===== src/rtl/shift_seq_unit_if.sv =====
// rtl/shift_seq_unit_if.sv - request/response bundle for the multi-cycle shifter
interface shift_seq_unit_if #(
    parameter int WIDTH = 16,
    parameter int AMTW  = 4
);
    logic             req_valid;
    logic             req_ready;
    logic [WIDTH-1:0] req_data;
    logic [AMTW-1:0]  req_amt;
    logic             req_dir;
    logic [1:0]       req_mode;
    logic             rsp_valid;
    logic             rsp_ready;
    logic [WIDTH-1:0] rsp_data;
    logic [WIDTH-1:0] rsp_lost;
    logic             rsp_err;

    modport master (
        output req_valid, req_data, req_amt, req_dir, req_mode, rsp_ready,
        input  req_ready, rsp_valid, rsp_data, rsp_lost, rsp_err
    );

    modport slave (
        input  req_valid, req_data, req_amt, req_dir, req_mode, rsp_ready,
        output req_ready, rsp_valid, rsp_data, rsp_lost, rsp_err
    );
endinterface


===== src/rtl/shift_seq_unit.sv =====
// rtl/shift_seq_unit.sv - one-bit-per-clock 16-bit shifter; UNDO_EN adds inverse (mode 11) support
module shift_seq_unit #(
    parameter int WIDTH = 16,
    parameter int AMTW  = 4
) (
    input  logic             clk,
    input  logic             rst_n,
    shift_seq_unit_if.slave  bus
);

    typedef enum logic [1:0] {S_IDLE, S_SHIFT, S_DONE} state_t;

    state_t           r_state;
    logic             r_ready;
    logic             r_valid;
    logic             r_err;
    logic             r_dir;
    logic             r_rot;
    logic             r_arith;
    logic [WIDTH-1:0] r_data;
    logic [WIDTH-1:0] r_lost;
    logic [AMTW-1:0]  r_cnt;

`ifdef UNDO_EN
    logic             r_inv;
    logic [AMTW-1:0]  r_amt;
    logic             r_hist_valid;
    logic [WIDTH-1:0] r_hist_data;
    logic [WIDTH-1:0] r_hist_lost;
    logic [AMTW-1:0]  r_hist_amt;
    logic             r_hist_dir;
    logic             r_hist_rot;
`endif

    logic             w_out_bit;
    logic             w_fill;
    logic             w_record;
    logic [WIDTH-1:0] w_next;

    assign bus.req_ready = r_ready;
    assign bus.rsp_valid = r_valid;
    assign bus.rsp_data  = r_data;
    assign bus.rsp_lost  = r_lost;
    assign bus.rsp_err   = r_err;

    // Single-position step: pick the outgoing bit and the bit that refills the vacated end.
    always_comb begin
        w_out_bit = r_dir ? r_data[0] : r_data[WIDTH-1];
        w_record  = !r_rot;
        if (r_rot)
            w_fill = w_out_bit;
        else if (r_arith && r_dir)
            w_fill = r_data[WIDTH-1];
        else
            w_fill = 1'b0;
`ifdef UNDO_EN
        // The last forward step is undone first, so refill walks the lost vector upward from bit 0.
        if (r_inv) begin
            w_record = 1'b0;
            if (!r_rot)
                w_fill = r_hist_lost[r_amt - r_cnt];
        end
`endif
        w_next = r_dir ? {w_fill, r_data[WIDTH-1:1]} : {r_data[WIDTH-2:0], w_fill};
    end

    // Control FSM, working registers and (optionally) undo history.
    always_ff @(posedge clk) begin
        if (!rst_n) begin
            r_state <= S_IDLE;
            r_ready <= 1'b1;
            r_valid <= 1'b0;
            r_err   <= 1'b0;
            r_dir   <= 1'b0;
            r_rot   <= 1'b0;
            r_arith <= 1'b0;
            r_data  <= '0;
            r_lost  <= '0;
            r_cnt   <= '0;
`ifdef UNDO_EN
            r_inv        <= 1'b0;
            r_amt        <= '0;
            r_hist_valid <= 1'b0;
            r_hist_data  <= '0;
            r_hist_lost  <= '0;
            r_hist_amt   <= '0;
            r_hist_dir   <= 1'b0;
            r_hist_rot   <= 1'b0;
`endif
        end else begin
            case (r_state)
                S_IDLE: begin
                    if (bus.req_valid && r_ready) begin
                        r_ready <= 1'b0;
                        r_state <= S_SHIFT;
                        r_data  <= bus.req_data;
                        r_lost  <= '0;
                        r_err   <= 1'b0;
                        r_dir   <= bus.req_dir;
                        r_rot   <= (bus.req_mode == 2'b10);
                        r_arith <= (bus.req_mode == 2'b01);
                        r_cnt   <= bus.req_amt;
`ifdef UNDO_EN
                        r_inv   <= 1'b0;
                        r_amt   <= bus.req_amt;
`endif
                        if (bus.req_mode == 2'b11) begin
`ifdef UNDO_EN
                            if (r_hist_valid) begin
                                r_data  <= r_hist_data;
                                r_cnt   <= r_hist_amt;
                                r_amt   <= r_hist_amt;
                                r_dir   <= ~r_hist_dir;
                                r_rot   <= r_hist_rot;
                                r_arith <= 1'b0;
                                r_inv   <= 1'b1;
                            end else begin
                                r_err   <= 1'b1;
                                r_cnt   <= '0;
                            end
`else
                            r_err <= 1'b1;
                            r_cnt <= '0;
`endif
                        end
                    end
                end
                S_SHIFT: begin
                    if (r_cnt != '0) begin
                        r_data <= w_next;
                        r_cnt  <= r_cnt - AMTW'(1);
                        if (w_record)
                            r_lost[r_cnt - AMTW'(1)] <= w_out_bit;
                    end
                    // A zero count still spends one cycle here so latency is never below one.
                    if (r_cnt <= AMTW'(1)) begin
                        r_state <= S_DONE;
                        r_valid <= 1'b1;
                    end
                end
                S_DONE: begin
                    if (bus.rsp_ready) begin
                        r_valid <= 1'b0;
                        r_ready <= 1'b1;
                        r_state <= S_IDLE;
`ifdef UNDO_EN
                        if (!r_err) begin
                            if (r_inv) begin
                                r_hist_valid <= 1'b0;
                            end else begin
                                r_hist_valid <= 1'b1;
                                r_hist_data  <= r_data;
                                r_hist_lost  <= r_lost;
                                r_hist_amt   <= r_amt;
                                r_hist_dir   <= r_dir;
                                r_hist_rot   <= r_rot;
                            end
                        end
`endif
                    end
                end
                default: begin
                    r_state <= S_IDLE;
                    r_ready <= 1'b1;
                    r_valid <= 1'b0;
                end
            endcase
        end
    end

endmodule


===== src/flat_wrapper.sv =====
// flat-port wrapper written by rule: the top's interface ports become plain ports
module shift_seq_unit_flat 
#(
    parameter int WIDTH = 16,
    parameter int AMTW  = 4
)
  (clk, rst_n, bus_req_valid, bus_req_data, bus_req_amt, bus_req_dir, bus_req_mode, bus_rsp_ready, bus_req_ready, bus_rsp_valid, bus_rsp_data, bus_rsp_lost, bus_rsp_err);
  shift_seq_unit_if #(.WIDTH(WIDTH), .AMTW(AMTW)) bus_i ();
  input  logic clk;
  input  logic rst_n;
  input wire logic [$bits(bus_i.req_valid)-1:0] bus_req_valid;
  input wire logic [$bits(bus_i.req_data)-1:0] bus_req_data;
  input wire logic [$bits(bus_i.req_amt)-1:0] bus_req_amt;
  input wire logic [$bits(bus_i.req_dir)-1:0] bus_req_dir;
  input wire logic [$bits(bus_i.req_mode)-1:0] bus_req_mode;
  input wire logic [$bits(bus_i.rsp_ready)-1:0] bus_rsp_ready;
  output wire logic [$bits(bus_i.req_ready)-1:0] bus_req_ready;
  output wire logic [$bits(bus_i.rsp_valid)-1:0] bus_rsp_valid;
  output wire logic [$bits(bus_i.rsp_data)-1:0] bus_rsp_data;
  output wire logic [$bits(bus_i.rsp_lost)-1:0] bus_rsp_lost;
  output wire logic [$bits(bus_i.rsp_err)-1:0] bus_rsp_err;
  assign bus_i.req_valid = bus_req_valid;
  assign bus_i.req_data = bus_req_data;
  assign bus_i.req_amt = bus_req_amt;
  assign bus_i.req_dir = bus_req_dir;
  assign bus_i.req_mode = bus_req_mode;
  assign bus_i.rsp_ready = bus_rsp_ready;
  assign bus_req_ready = bus_i.req_ready;
  assign bus_rsp_valid = bus_i.rsp_valid;
  assign bus_rsp_data = bus_i.rsp_data;
  assign bus_rsp_lost = bus_i.rsp_lost;
  assign bus_rsp_err = bus_i.rsp_err;
  shift_seq_unit #(.WIDTH(WIDTH), .AMTW(AMTW)) u_core (.clk(clk), .rst_n(rst_n), .bus(bus_i));
endmodule

===== config.mk =====
export PLATFORM = ihp-sg13g2
export DESIGN_NAME = shift_seq_unit_flat
export DESIGN_NICKNAME = d
export VERILOG_FILES = /design/src/rtl/shift_seq_unit_if.sv /design/src/rtl/shift_seq_unit.sv /design/src/flat_wrapper.sv
export SDC_FILE = /design/constraint.sdc
export NUM_CORES = 1
export LEC_CHECK = 0
export BUFFER_PORTS_ARGS = -buffer_cell sg13g2_buf_2
export CORE_ASPECT_RATIO = 1.75
export CORE_MARGIN = 22
export CORE_UTILIZATION = 60
export DETAILED_ROUTE_END_ITERATION = 7
export HOLD_SLACK_MARGIN = 0.03
export PLACE_DENSITY = 0.87
export SLEW_MARGIN = 20
export SYNTH_ARGS = -nofsm -noshare
export SYNTH_HDL_FRONTEND = slang
export SYNTH_SLANG_ARGS = --single-unit

===== constraint.sdc =====
create_clock -name clk -period 2 [get_ports clk]
set_input_delay 0.2 -clock clk [delete_from_list [all_inputs] [get_ports clk]]
set_output_delay 0.2 -clock clk [all_outputs]
set_load 0.1 [all_outputs]

==> out/qor.txt, run 1 <==
H-tree depth: 3
Post-CTS Hold Buffers: 0
Tapcells: 0
Synth top area share: 0.445
Starting DRC count in detailed routing: 180
Layout Skew: 0.00526 ns
Wirelength per Cell: 23.1 um
Min cycle time layout: 1.42 ns
Cell taking the most area after synthesis: dfrbpq_1
Final period util: 0.710
Worst path required time: 2.09 ns
Die span in x: 112 um
Pins over their fanout limit: 0
CTS root buffer: buf_4
Fraction of layout cells with a size suffix above 1: 0.171
Synth area leaders: dfrbpq_1, mux2_1, a21oi_1
Most frequent CP cell: buf_1
Area of the mapped netlist: 0.00485 mm^2
Fin nets: 451
Final Hold Fails: 0
Synthesized area per cell: 15.8 um^2
CTS tree: done
Vias per cell: 5.93
First-pass GRT wire length: 15500 um
Clock sinks: 44
F_max: 704 MHz
GPL Wtd Cong: 0.522
Min-Delay Startpoint: bus_req_dir
Number of setup buffers added after CTS: 0
Final ANT Viol Nets: 0
Startpoint types: register
Top_reg_cell synth: dfrbpq_1
Critical Path, Cell by Cell: or4_1, a22oi_1, buf_1, buf_1, a21oi_2, a221oi_1
Antenna Cells: 0
RSZ-0062 raised after global routing: false
Crit path DAT: 1.51 ns
WL Metal3: 3470 um
Total number of vias: 2527
Critical Path End Type: register
PortBufs: 61
Synth warn: 1
Setup TNS: 0 ns
Wirelength, routed: 9840 um
Number of buffers and inverters on the critical path: 2
Die height: 163 um
Critical path fanouts, max: 8
Core area: 0.00793 mm^2
Initial antenna violation count: 0
Fill cells: 403
Yosys reg bits: 44
Post-Layout Cell Count: 426
Clock slew at reported path FFs: 0.05 ns
Area growth from synthesis to layout: 18.9%
Most frequent cell after synthesis: dfrbpq_1
Final Max Tran Viols: 0
Leakage power: 160 nW
Kind of critical path: register to register
Number of global-route vias before repair: 2387
All-Layer GR Usage: 0.0785
Worst Tran Pin Value: 0.399 ns
Netlist cell types: 30
Metal4 routed WL: 619 um
Mapped Cells: 306
Critical R2R Launch: u_core.r_cnt[3]
Congestion Overflow GR: 0
Number of CTS-inserted buffers: 9
CTS Buffer Depth: 2
# rows: 31
Initial core utilization: 0.611
Crit-path max cell delay: 0.23 ns
Max VDD drop: 0.00506 V
Cell family with most CP delay: compound AO/OA/AOI/OAI gates
Largest net degree at the start of global routing: 9
Max Cap Violations: 0
Post-DP HPWL: 7970 um
Die ar.: 0.0182 mm^2
DRC Markers: 0
Metal2 WL: 5750 um
Pwr Density: 382 mW/mm^2
Crit path from: u_core.r_cnt[3]
Cts repair resizes: 0
Worst-skew pair later-pin latency: 0.23 ns
Status: finished, final reports clean
Worst hold-check path type: input port to register
# setup viols final: 0
Register area share after synthesis: 0.445
CP max stage cell: or4_1
Post-synth top cells: dfrbpq_1, nand2_1, a21oi_1
Slew margin rel.: 0.841
I/O Pins: 62
Pre-Repair DR Iteration Count: 5
Post-Place Cells: 413
==> logic make-up after synthesis <==
| group | after synthesis | share of synthesized area |
|---|---|---|
| other | 1 | 0.00150 |
| flip-flops | 44 | 0.445 |
| multiplexers | 29 | 0.109 |
| AND/OR/NAND/NOR | 135 | 0.243 |
| AO/OA/AOI/OAI | 67 | 0.133 |
| buffers and inverters | 30 | 0.0692 |
==> final cells by class <==
class	count	area, um^2	share of cell area
Clock buffer	9	131	0.0227
Tie cell	44	319	0.0554
Inverter	4	21.8	0.00378
Clock inverter	4	21.8	0.00378
Multi-Input combinational cell	231	2350	0.408
Sequential cell	44	2160	0.374
Timing Repair Buffer	90	766	0.133
==> state kept, by name, indices dropped and copies added, names as in the netlist <==
name	cells
u_core.r_arith	1
u_core.r_rot	1
u_core.r_state	2
u_core.bus.rsp_err	1
u_core.bus.rsp_valid	1
u_core.bus.rsp_data	16
u_core.bus.rsp_lost	16
u_core.bus.req_ready	1
u_core.r_dir	1
u_core.r_cnt	4
==> path summary, 6_finish.rpt <==
| path | end | slack [ns] | depth (start not counted) |
|---|---|---|---|
| max | u_core.bus.rsp_data[15] | 0.58 | 6 |
| min | u_core.r_dir | 0.15 | 3 |
| max reg2reg | u_core.bus.rsp_data[15] | 0.58 | 6 |
| min reg2reg | u_core.bus.rsp_lost[15] | 0.29 | 1 |
==> routing by layer <==
layer | part of all wire | vias up | GRT usage
Metal5 | 0 | - | 0
Metal4 | 0.063 | 0 | 0
Metal3 | 0.35 | 127 | 0.0929
Metal2 | 0.58 | 1108 | 0.241
Metal1 | - | 1292 | -
==> worst register-to-register path, stage by stage, from the launching register on <==
cell and delay, ns:
dfrbpq_1 0.22, or4_1 0.23, a22oi_1 0.23, buf_1 0.22
buf_1 0.19, a21oi_2 0.06, a221oi_1 0.14
==> cells in the final DEF, fill, tap and decap left out, drive strengths merged, types with 6 or more instances in the layout <==
cell type | netlist | routed
a21oi | 36 | 36
and2 | 6 | 6
buf | 26 | 99
dfrbpq | 44 | 44
inv | 4 | 8
mux2 | 29 | 29
nand2 | 41 | 41
nand2b | 18 | 18
nand3 | 26 | 26
nand4 | 6 | 6
nor2 | 14 | 14
nor2b | 10 | 10
o21ai | 22 | 22
tiehi | 1 | 44
==> stage by stage <==
step           cell area, um^2  worst slack, ns  power (mW)  utilization  hold WS [ns]
3_3_place_gp              5610            0.681        1.83        0.708         0.268
4_1_cts                   5760            0.590        2.21        0.727         0.142
5_1_grt                   5760            0.505        2.29        0.727         0.130
3_5_place_dp              5610            0.620        1.85        0.708         0.279
2_1_floorplan             5160            0.658        1.76            -         0.273
6_report                  5760            0.580        2.20        0.727         0.149
==> power breakdown <==
group | internal (mW) | total (mW) | switching (mW)
Clock | 0.171 | 0.367 | 0.196
Combinational | 0.178 | 0.531 | 0.353
Sequential | 1.26 | 1.31 | 0.0425
Power figures use the tool's default switching activity.
==> inputs of run 2 (changes only) <==
--- a/config.mk
+++ b/config.mk
@@ -8,10 +8,10 @@
 export BUFFER_PORTS_ARGS = -buffer_cell sg13g2_buf_2
 export CORE_ASPECT_RATIO = 1.75
 export CORE_MARGIN = 22
-export CORE_UTILIZATION = 60
+export CORE_UTILIZATION = 50
 export DETAILED_ROUTE_END_ITERATION = 7
 export HOLD_SLACK_MARGIN = 0.03
-export PLACE_DENSITY = 0.87
+export PLACE_DENSITY = 0.78
 export SLEW_MARGIN = 20
 export SYNTH_ARGS = -nofsm -noshare
 export SYNTH_HDL_FRONTEND = slang
==> constraint.sdc (replaced) <==
create_clock -name clk -period 1.2 [get_ports clk]
set_input_delay 0.12 -clock clk [delete_from_list [all_inputs] [get_ports clk]]
set_output_delay 0.12 -clock clk [all_outputs]
set_load 0.1 [all_outputs]
==> run 2 against run 1 <==
Final cell count is 4.7% higher. Clock-buffer cell count is 2 higher. First-iteration DRC count down 24%. Clock power grew 76%. Non-clock buffer count up 18. Core utilization decreased by 9.6 points. Die area up 13%. Worst hold slack got worse by 0.084 ns. Worst setup slack got worse by 0.54 ns. Fmax grew 22%. Critical path type unchanged. Largest power group unchanged. Highest routed layer unchanged.
==> out/qor.txt, run 2 (same netlist as run 1, synthesis figures left out) <==
Die span in x: 118 um (was 112 um)
Slew margin rel.: 0.865 (was 0.841)
Clock sinks: 44 (unchanged)
Startpoint types: register (unchanged)
Most common cell after layout, fill and taps aside: buf_2 (unchanged)
Metal4 routed WL: 688 um (was 619 um)
Fin nets: 469 (was 451)
Cell family with most CP delay: buffers and inverters (was compound AO/OA/AOI/OAI gates)
Worst path required time: 1.31 ns (was 2.09 ns)
Clock slew at reported path FFs: 0.05 ns (about the same)
H-tree depth: 3 (unchanged)
Most frequent cells in the layout: buf_2, tiehi, nand2_1 (was buf_2, dfrbpq_1, tiehi)
# setup viols final: 0 (unchanged)
Die ar.: 0.0206 mm^2 (was 0.0182 mm^2)
Kind of critical path: register to register (unchanged)
Pre-Repair DR Iteration Count: 4 (was 5)
Post-DP HPWL: 7850 um (was 7970 um)
First-pass GRT wire length: 15100 um (was 15500 um)
Total number of vias: 2509 (was 2527)
Final Instance Area: 0.00599 mm^2 (was 0.00576 mm^2)
Crit-path max cell delay: 0.22 ns (was 0.23 ns)
F_max: 862 MHz (was 704 MHz)
PortBufs: 61 (unchanged)
Most frequent CP cell: buf_4 (was buf_1)
Final Hold Fails: 0 (unchanged)
Worst hold-check path type: input port to register (unchanged)
Congestion Overflow GR: 0 (unchanged)
Tapcells: 0 (unchanged)
Worst-skew pair later-pin latency: 0.23 ns (about the same)
Max VDD drop: 0.00551 V (was 0.00506 V)
Status: finished, final reports clean (unchanged)
Pwr Density: 631 mW/mm^2 (was 382 mW/mm^2)
I/O Pins: 62 (unchanged)
CTS tree: done (unchanged)
Starting DRC count in detailed routing: 137 (was 180)
All-Layer GR Usage: 0.0667 (was 0.0785)
Fill cells: 548 (was 403)
Placed inst area: 0.00576 mm^2 (was 0.00561 mm^2)
Pins over their fanout limit: 0 (unchanged)
Hold WS: 0.0645 ns (was 0.149 ns)
Die height: 174 um (was 163 um)
Crit path DAT: 1.27 ns (was 1.51 ns)
Antenna Cells: 0 (unchanged)
Fraction of layout cells with a size suffix above 1: 0.211 (was 0.171)
Final ANT Viol Nets: 0 (unchanged)
Core area: 0.00950 mm^2 (was 0.00793 mm^2)
Max Cap Violations: 0 (unchanged)
Vias per cell: 5.63 (was 5.93)
Min cycle time layout: 1.16 ns (was 1.42 ns)
Worst Tran Pin Value: 0.338 ns (was 0.399 ns)
Metal2 WL: 5690 um (was 5750 um)
Wirelength per Cell: 22.1 um (was 23.1 um)
GPL Wtd Cong: 0.529 (was 0.522)
Final Max Tran Viols: 0 (unchanged)
Wirelength, routed: 9860 um (was 9840 um)
RSZ-0062 raised after global routing: false (unchanged)
Critical Path, Cell by Cell: or4_1, a22oi_1, buf_4, buf_8, buf_4, buf_1, nand2_2, a21oi_2 (was or4_1, a22oi_1, buf_1, buf_1, a21oi_2, a221oi_1)
DRC Markers: 0 (unchanged)
WL Metal3: 3490 um (was 3470 um)
Area growth from synthesis to layout: 23.6% (was 18.9%)
Number of global-route vias before repair: 2349 (was 2387)
Largest net degree at the start of global routing: 9 (unchanged)
Post-CTS Hold Buffers: 0 (unchanged)
Design Power: 3.78 mW (was 2.20 mW)
Final period util: 0.967 (was 0.710)
Initial antenna violation count: 0 (unchanged)
Leakage power: 241 nW (was 160 nW)
CP max stage cell: or4_1 (unchanged)
Critical path fanouts, max: 8 (unchanged)
Number of CTS-inserted buffers: 9 (unchanged)
CTS Buffer Depth: 2 (unchanged)
Critical Path End Type: register (unchanged)
Initial core utilization: 0.510 (was 0.611)
Layout Skew: 0.00604 ns (was 0.00526 ns)
CTS root buffer: buf_4 (unchanged)
# rows: 34 (was 31)
Reg2reg setup slack: 0.04 ns (was 0.58 ns)
Number of buffers and inverters on the critical path: 4 (was 2)
==> run 2: through the flow <==
stage	utilization	instances	TNS [ns]	setup WS (ns)
2_1_floorplan	-	349	0	0.0216
3_3_place_gp	0.605	427	0	0.0693
3_5_place_dp	0.606	428	-0.174	-0.0834
4_1_cts	0.626	444	0	0.0185
5_1_grt	0.631	446	0	0.00220
6_report	0.631	446	0	0.0401
==> run 2: layout make-up <==
cell class,instances,area [um^2],area share
Sequential cell,44,2170,0.361
Multi-Input combinational cell,231,2370,0.395
Clock buffer,11,145,0.0242
Clock inverter,4,21.8,0.00363
Tie cell,44,319,0.0533
Timing Repair Buffer,108,953,0.159
Inverter,4,21.8,0.00363
==> run 2: repair_timing <==
action                                  in CTS  in global routing
gates cloned                                 0                  0
pin swaps                                    0                  1
endpoints found under the setup margin       5                 16
gates resized for setup                      4                 10
setup buffers                                1                  2
==> run 2: final timing paths <==
path,start,to,depth (start not counted)
worst min-delay path,bus_req_dir,u_core.r_dir,3
worst max-delay path,u_core.r_cnt[3],u_core.bus.rsp_data[12],8
worst max register to register,u_core.r_cnt[3],u_core.bus.rsp_data[12],8
worst min register to register,u_core.bus.rsp_lost[15],u_core.bus.rsp_lost[15],1
==> run 2: power by group <==
group / switching, mW / total [mW] / internal (mW)
sequential: 0.0689 / 2.18 / 2.11
combinational: 0.601 / 0.955 / 0.354
clock: 0.340 / 0.645 / 0.304
total: 1.01 / 3.78 / 2.77
==> run 2: tightest hold or removal path: stages <==
cell and delay (ns):
buf_2 0.06, nand2_1 0.03, a21oi_1 0.05
==> run 2: metal layers <==
layer	up-vias	part of all wire	GRT usage
Metal2	1084	0.58	0.195
Metal5	-	0	0
Metal4	0	0.070	0.00321
Metal1	1327	-	-
Metal3	98	0.35	0.0829
==> inputs of run 3 (changes only) <==
--- a/config.mk
+++ b/config.mk
@@ -8,10 +8,9 @@
 export BUFFER_PORTS_ARGS = -buffer_cell sg13g2_buf_2
 export CORE_ASPECT_RATIO = 1.75
 export CORE_MARGIN = 22
-export CORE_UTILIZATION = 50
+export CORE_UTILIZATION = 30
 export DETAILED_ROUTE_END_ITERATION = 7
 export HOLD_SLACK_MARGIN = 0.03
-export PLACE_DENSITY = 0.78
 export SLEW_MARGIN = 20
 export SYNTH_ARGS = -nofsm -noshare
 export SYNTH_HDL_FRONTEND = slang
==> run 3 against run 2 <==
Clock skew down 0.0032 ns. Worst hold slack improved by 0.059 ns. Highest routed layer unchanged. Worst setup slack worse by 0.0049 ns. Die area is 44% higher. Sequential power hardly changed. Routed wire length grew 7.5%. Clock power grew 51%. Combinational power rose by 1%. Core utilization fell by 25 points. Sequential share of layout area is 0.59 points lower. Critical path depth is 2 lower.
==> out/qor.txt, run 3 (same netlist as run 1, synthesis figures left out) <==
Setup WS pre-CTS: 0.0387 ns (was -0.0834 ns)
CP max stage cell: nor2_1 (was or4_1)
Status: finished, final reports clean (unchanged)
Antenna Cells: 0 (unchanged)
GPL Wtd Cong: 0.523 (was 0.529)
Worst-skew pair later-pin latency: 0.17 ns (was 0.23 ns)
Area growth from synthesis to layout: 25.3% (was 23.6%)
Die height: 212 um (was 174 um)
Final Hold Fails: 0 (unchanged)
Worst path required time: 1.25 ns (was 1.31 ns)
Final Max Tran Viols: 0 (unchanged)
Core area: 0.0160 mm^2 (was 0.00950 mm^2)
WL Metal3: 4150 um (was 3490 um)
Critical path fanouts, max: 7 (was 8)
Design Power: 4.12 mW (was 3.78 mW)
Final period util: 0.971 (was 0.967)
Final Instance Area: 0.00608 mm^2 (was 0.00599 mm^2)
Worst hold-check path type: input port to register (unchanged)
Pins over their fanout limit: 0 (unchanged)
Setup TNS: 0 ns (unchanged)
Post-DP HPWL: 8510 um (was 7850 um)
Pwr Density: 678 mW/mm^2 (was 631 mW/mm^2)
Vias per cell: 5.55 (was 5.63)
Max VDD drop: 0.00503 V (was 0.00551 V)
Leakage power: 636 nW (was 241 nW)
Slew margin rel.: 0.880 (was 0.865)
Congestion Overflow GR: 0 (unchanged)
Clock sinks: 44 (unchanged)
Hold WS: 0.124 ns (was 0.0645 ns)
Worst Tran Pin Value: 0.302 ns (was 0.338 ns)
Pre-Repair DR Iteration Count: 4 (unchanged)
Crit path DAT: 1.21 ns (was 1.27 ns)
All-Layer GR Usage: 0.0504 (was 0.0667)
Fraction of layout cells with a size suffix above 1: 0.206 (was 0.211)
Post-CTS Hold Buffers: 0 (unchanged)
First-pass GRT wire length: 16400 um (was 15100 um)
Tapcells: 0 (unchanged)
Critical Path, Cell by Cell: buf_1, buf_1, nor2_1, nor2_1, o21ai_1, and4_1 (was or4_1, a22oi_1, buf_4, buf_8, buf_4, buf_1, nand2_2, a21oi_2)
Wirelength, routed: 10600 um (was 9860 um)
# rows: 44 (was 34)
Kind of critical path: register to register (unchanged)
F_max: 859 MHz (was 862 MHz)
# setup viols final: 0 (unchanged)
Max Cap Violations: 0 (unchanged)
Critical Path End Type: register (unchanged)
RSZ-0062 raised after global routing: true (was false)
Die span in x: 140 um (was 118 um)
Initial antenna violation count: 0 (unchanged)
Setup ws final: 0.0353 ns (was 0.0401 ns)
Wirelength per Cell: 23.8 um (was 22.1 um)
Startpoint types: register (unchanged)
Min cycle time layout: 1.16 ns (about the same)
Layout Skew: 0.00284 ns (was 0.00604 ns)
Number of global-route vias before repair: 2503 (was 2349)
Metal4 routed WL: 204 um (was 688 um)
Initial core utilization: 0.304 (was 0.510)
Most frequent cells in the layout: buf_2, tiehi, dfrbpq_1 (was buf_2, tiehi, nand2_1)
Fill cells: 1066 (was 548)
CTS Buffer Depth: 2 (unchanged)
Crit-path max cell delay: 0.26 ns (was 0.22 ns)
PortBufs: 61 (unchanged)
Placed inst area: 0.00578 mm^2 (was 0.00576 mm^2)
CTS root buffer: buf_8 (was buf_4)
H-tree depth: 3 (unchanged)
Final ANT Viol Nets: 0 (unchanged)
CTS tree: done (unchanged)
Starting DRC count in detailed routing: 115 (was 137)
DRC Markers: 0 (unchanged)
Total number of vias: 2476 (was 2509)
Top Layer Used: Metal4 (unchanged)
Clock slew at reported path FFs: 0.03 ns (was 0.05 ns)
Fin nets: 469 (unchanged)
Most common cell after layout, fill and taps aside: buf_2 (unchanged)
Number of CTS-inserted buffers: 9 (unchanged)
Die ar.: 0.0297 mm^2 (was 0.0206 mm^2)
Largest net degree at the start of global routing: 9 (unchanged)
I/O Pins: 62 (unchanged)
Metal2 WL: 6250 um (was 5690 um)
-- run 3: cell types whose count changed in the layout (fill, tap and decap cells not counted), moves of 2 or more --
cell      delta
buf_1        -2
buf_2        +3
buf_4       -11
buf_8       +10
dfrbpq_1     +3
dfrbpq_2     -3
-- run 3: through the flow --
step,cells,utilization
final,446,0.381
after global routing,446,0.381
after CTS,444,0.377
after detailed placement,429,0.362
after global placement,429,0.362
after floorplan,349,-
-- run 3: area by class of cell --
class	instances	area [um^2]	area share
repair buffers	108	960	0.158
clock inverters	4	21.8	0.00358
clock buffers	11	227	0.0373
multi-input cells	231	2370	0.389
flip-flops and latches	44	2160	0.356
tie cells	44	319	0.0526
inverters	4	21.8	0.00358
-- run 3: routing by layer --
metal	GRT usage	vias to the layer above
Metal1	-	1332
Metal2	0.142	1106
Metal3	0.0686	38
Metal4	0	0
Metal5	0	-
-- run 3: final timing paths --
| path | startpoint | to | slack [ns] | cells after the start |
|---|---|---|---|---|
| max | u_core.r_cnt[1] | u_core.r_cnt[2] | 0.04 | 6 |
| min | bus_req_dir | u_core.r_dir | 0.12 | 3 |
| max reg2reg | u_core.r_cnt[1] | u_core.r_cnt[2] | 0.04 | 6 |
| min reg2reg | u_core.bus.rsp_lost[15] | u_core.bus.rsp_lost[15] | 0.29 | 1 |
-- run 3: critical path: cells and delay by family (launching register included) --
family                 cells  cell delay [ns]
AOI/OAI and AO/OA          1             0.10
buffers and inverters      2             0.23
DFF                        1             0.18
and+or+nand+nor            3             0.53
-- run 3: what timing repair did --
item / 4_1_cts / 5_1_grt
setup endpoints to repair: 0 / 22
setup buffers: 0 / 2
resized for setup: 0 / 10
-- run 3: power by group --
part           switching (mW)  internal [mW]
Combinational           0.614          0.351
Sequential             0.0627           2.12
Clock                   0.395          0.580
Total                    1.07           3.05
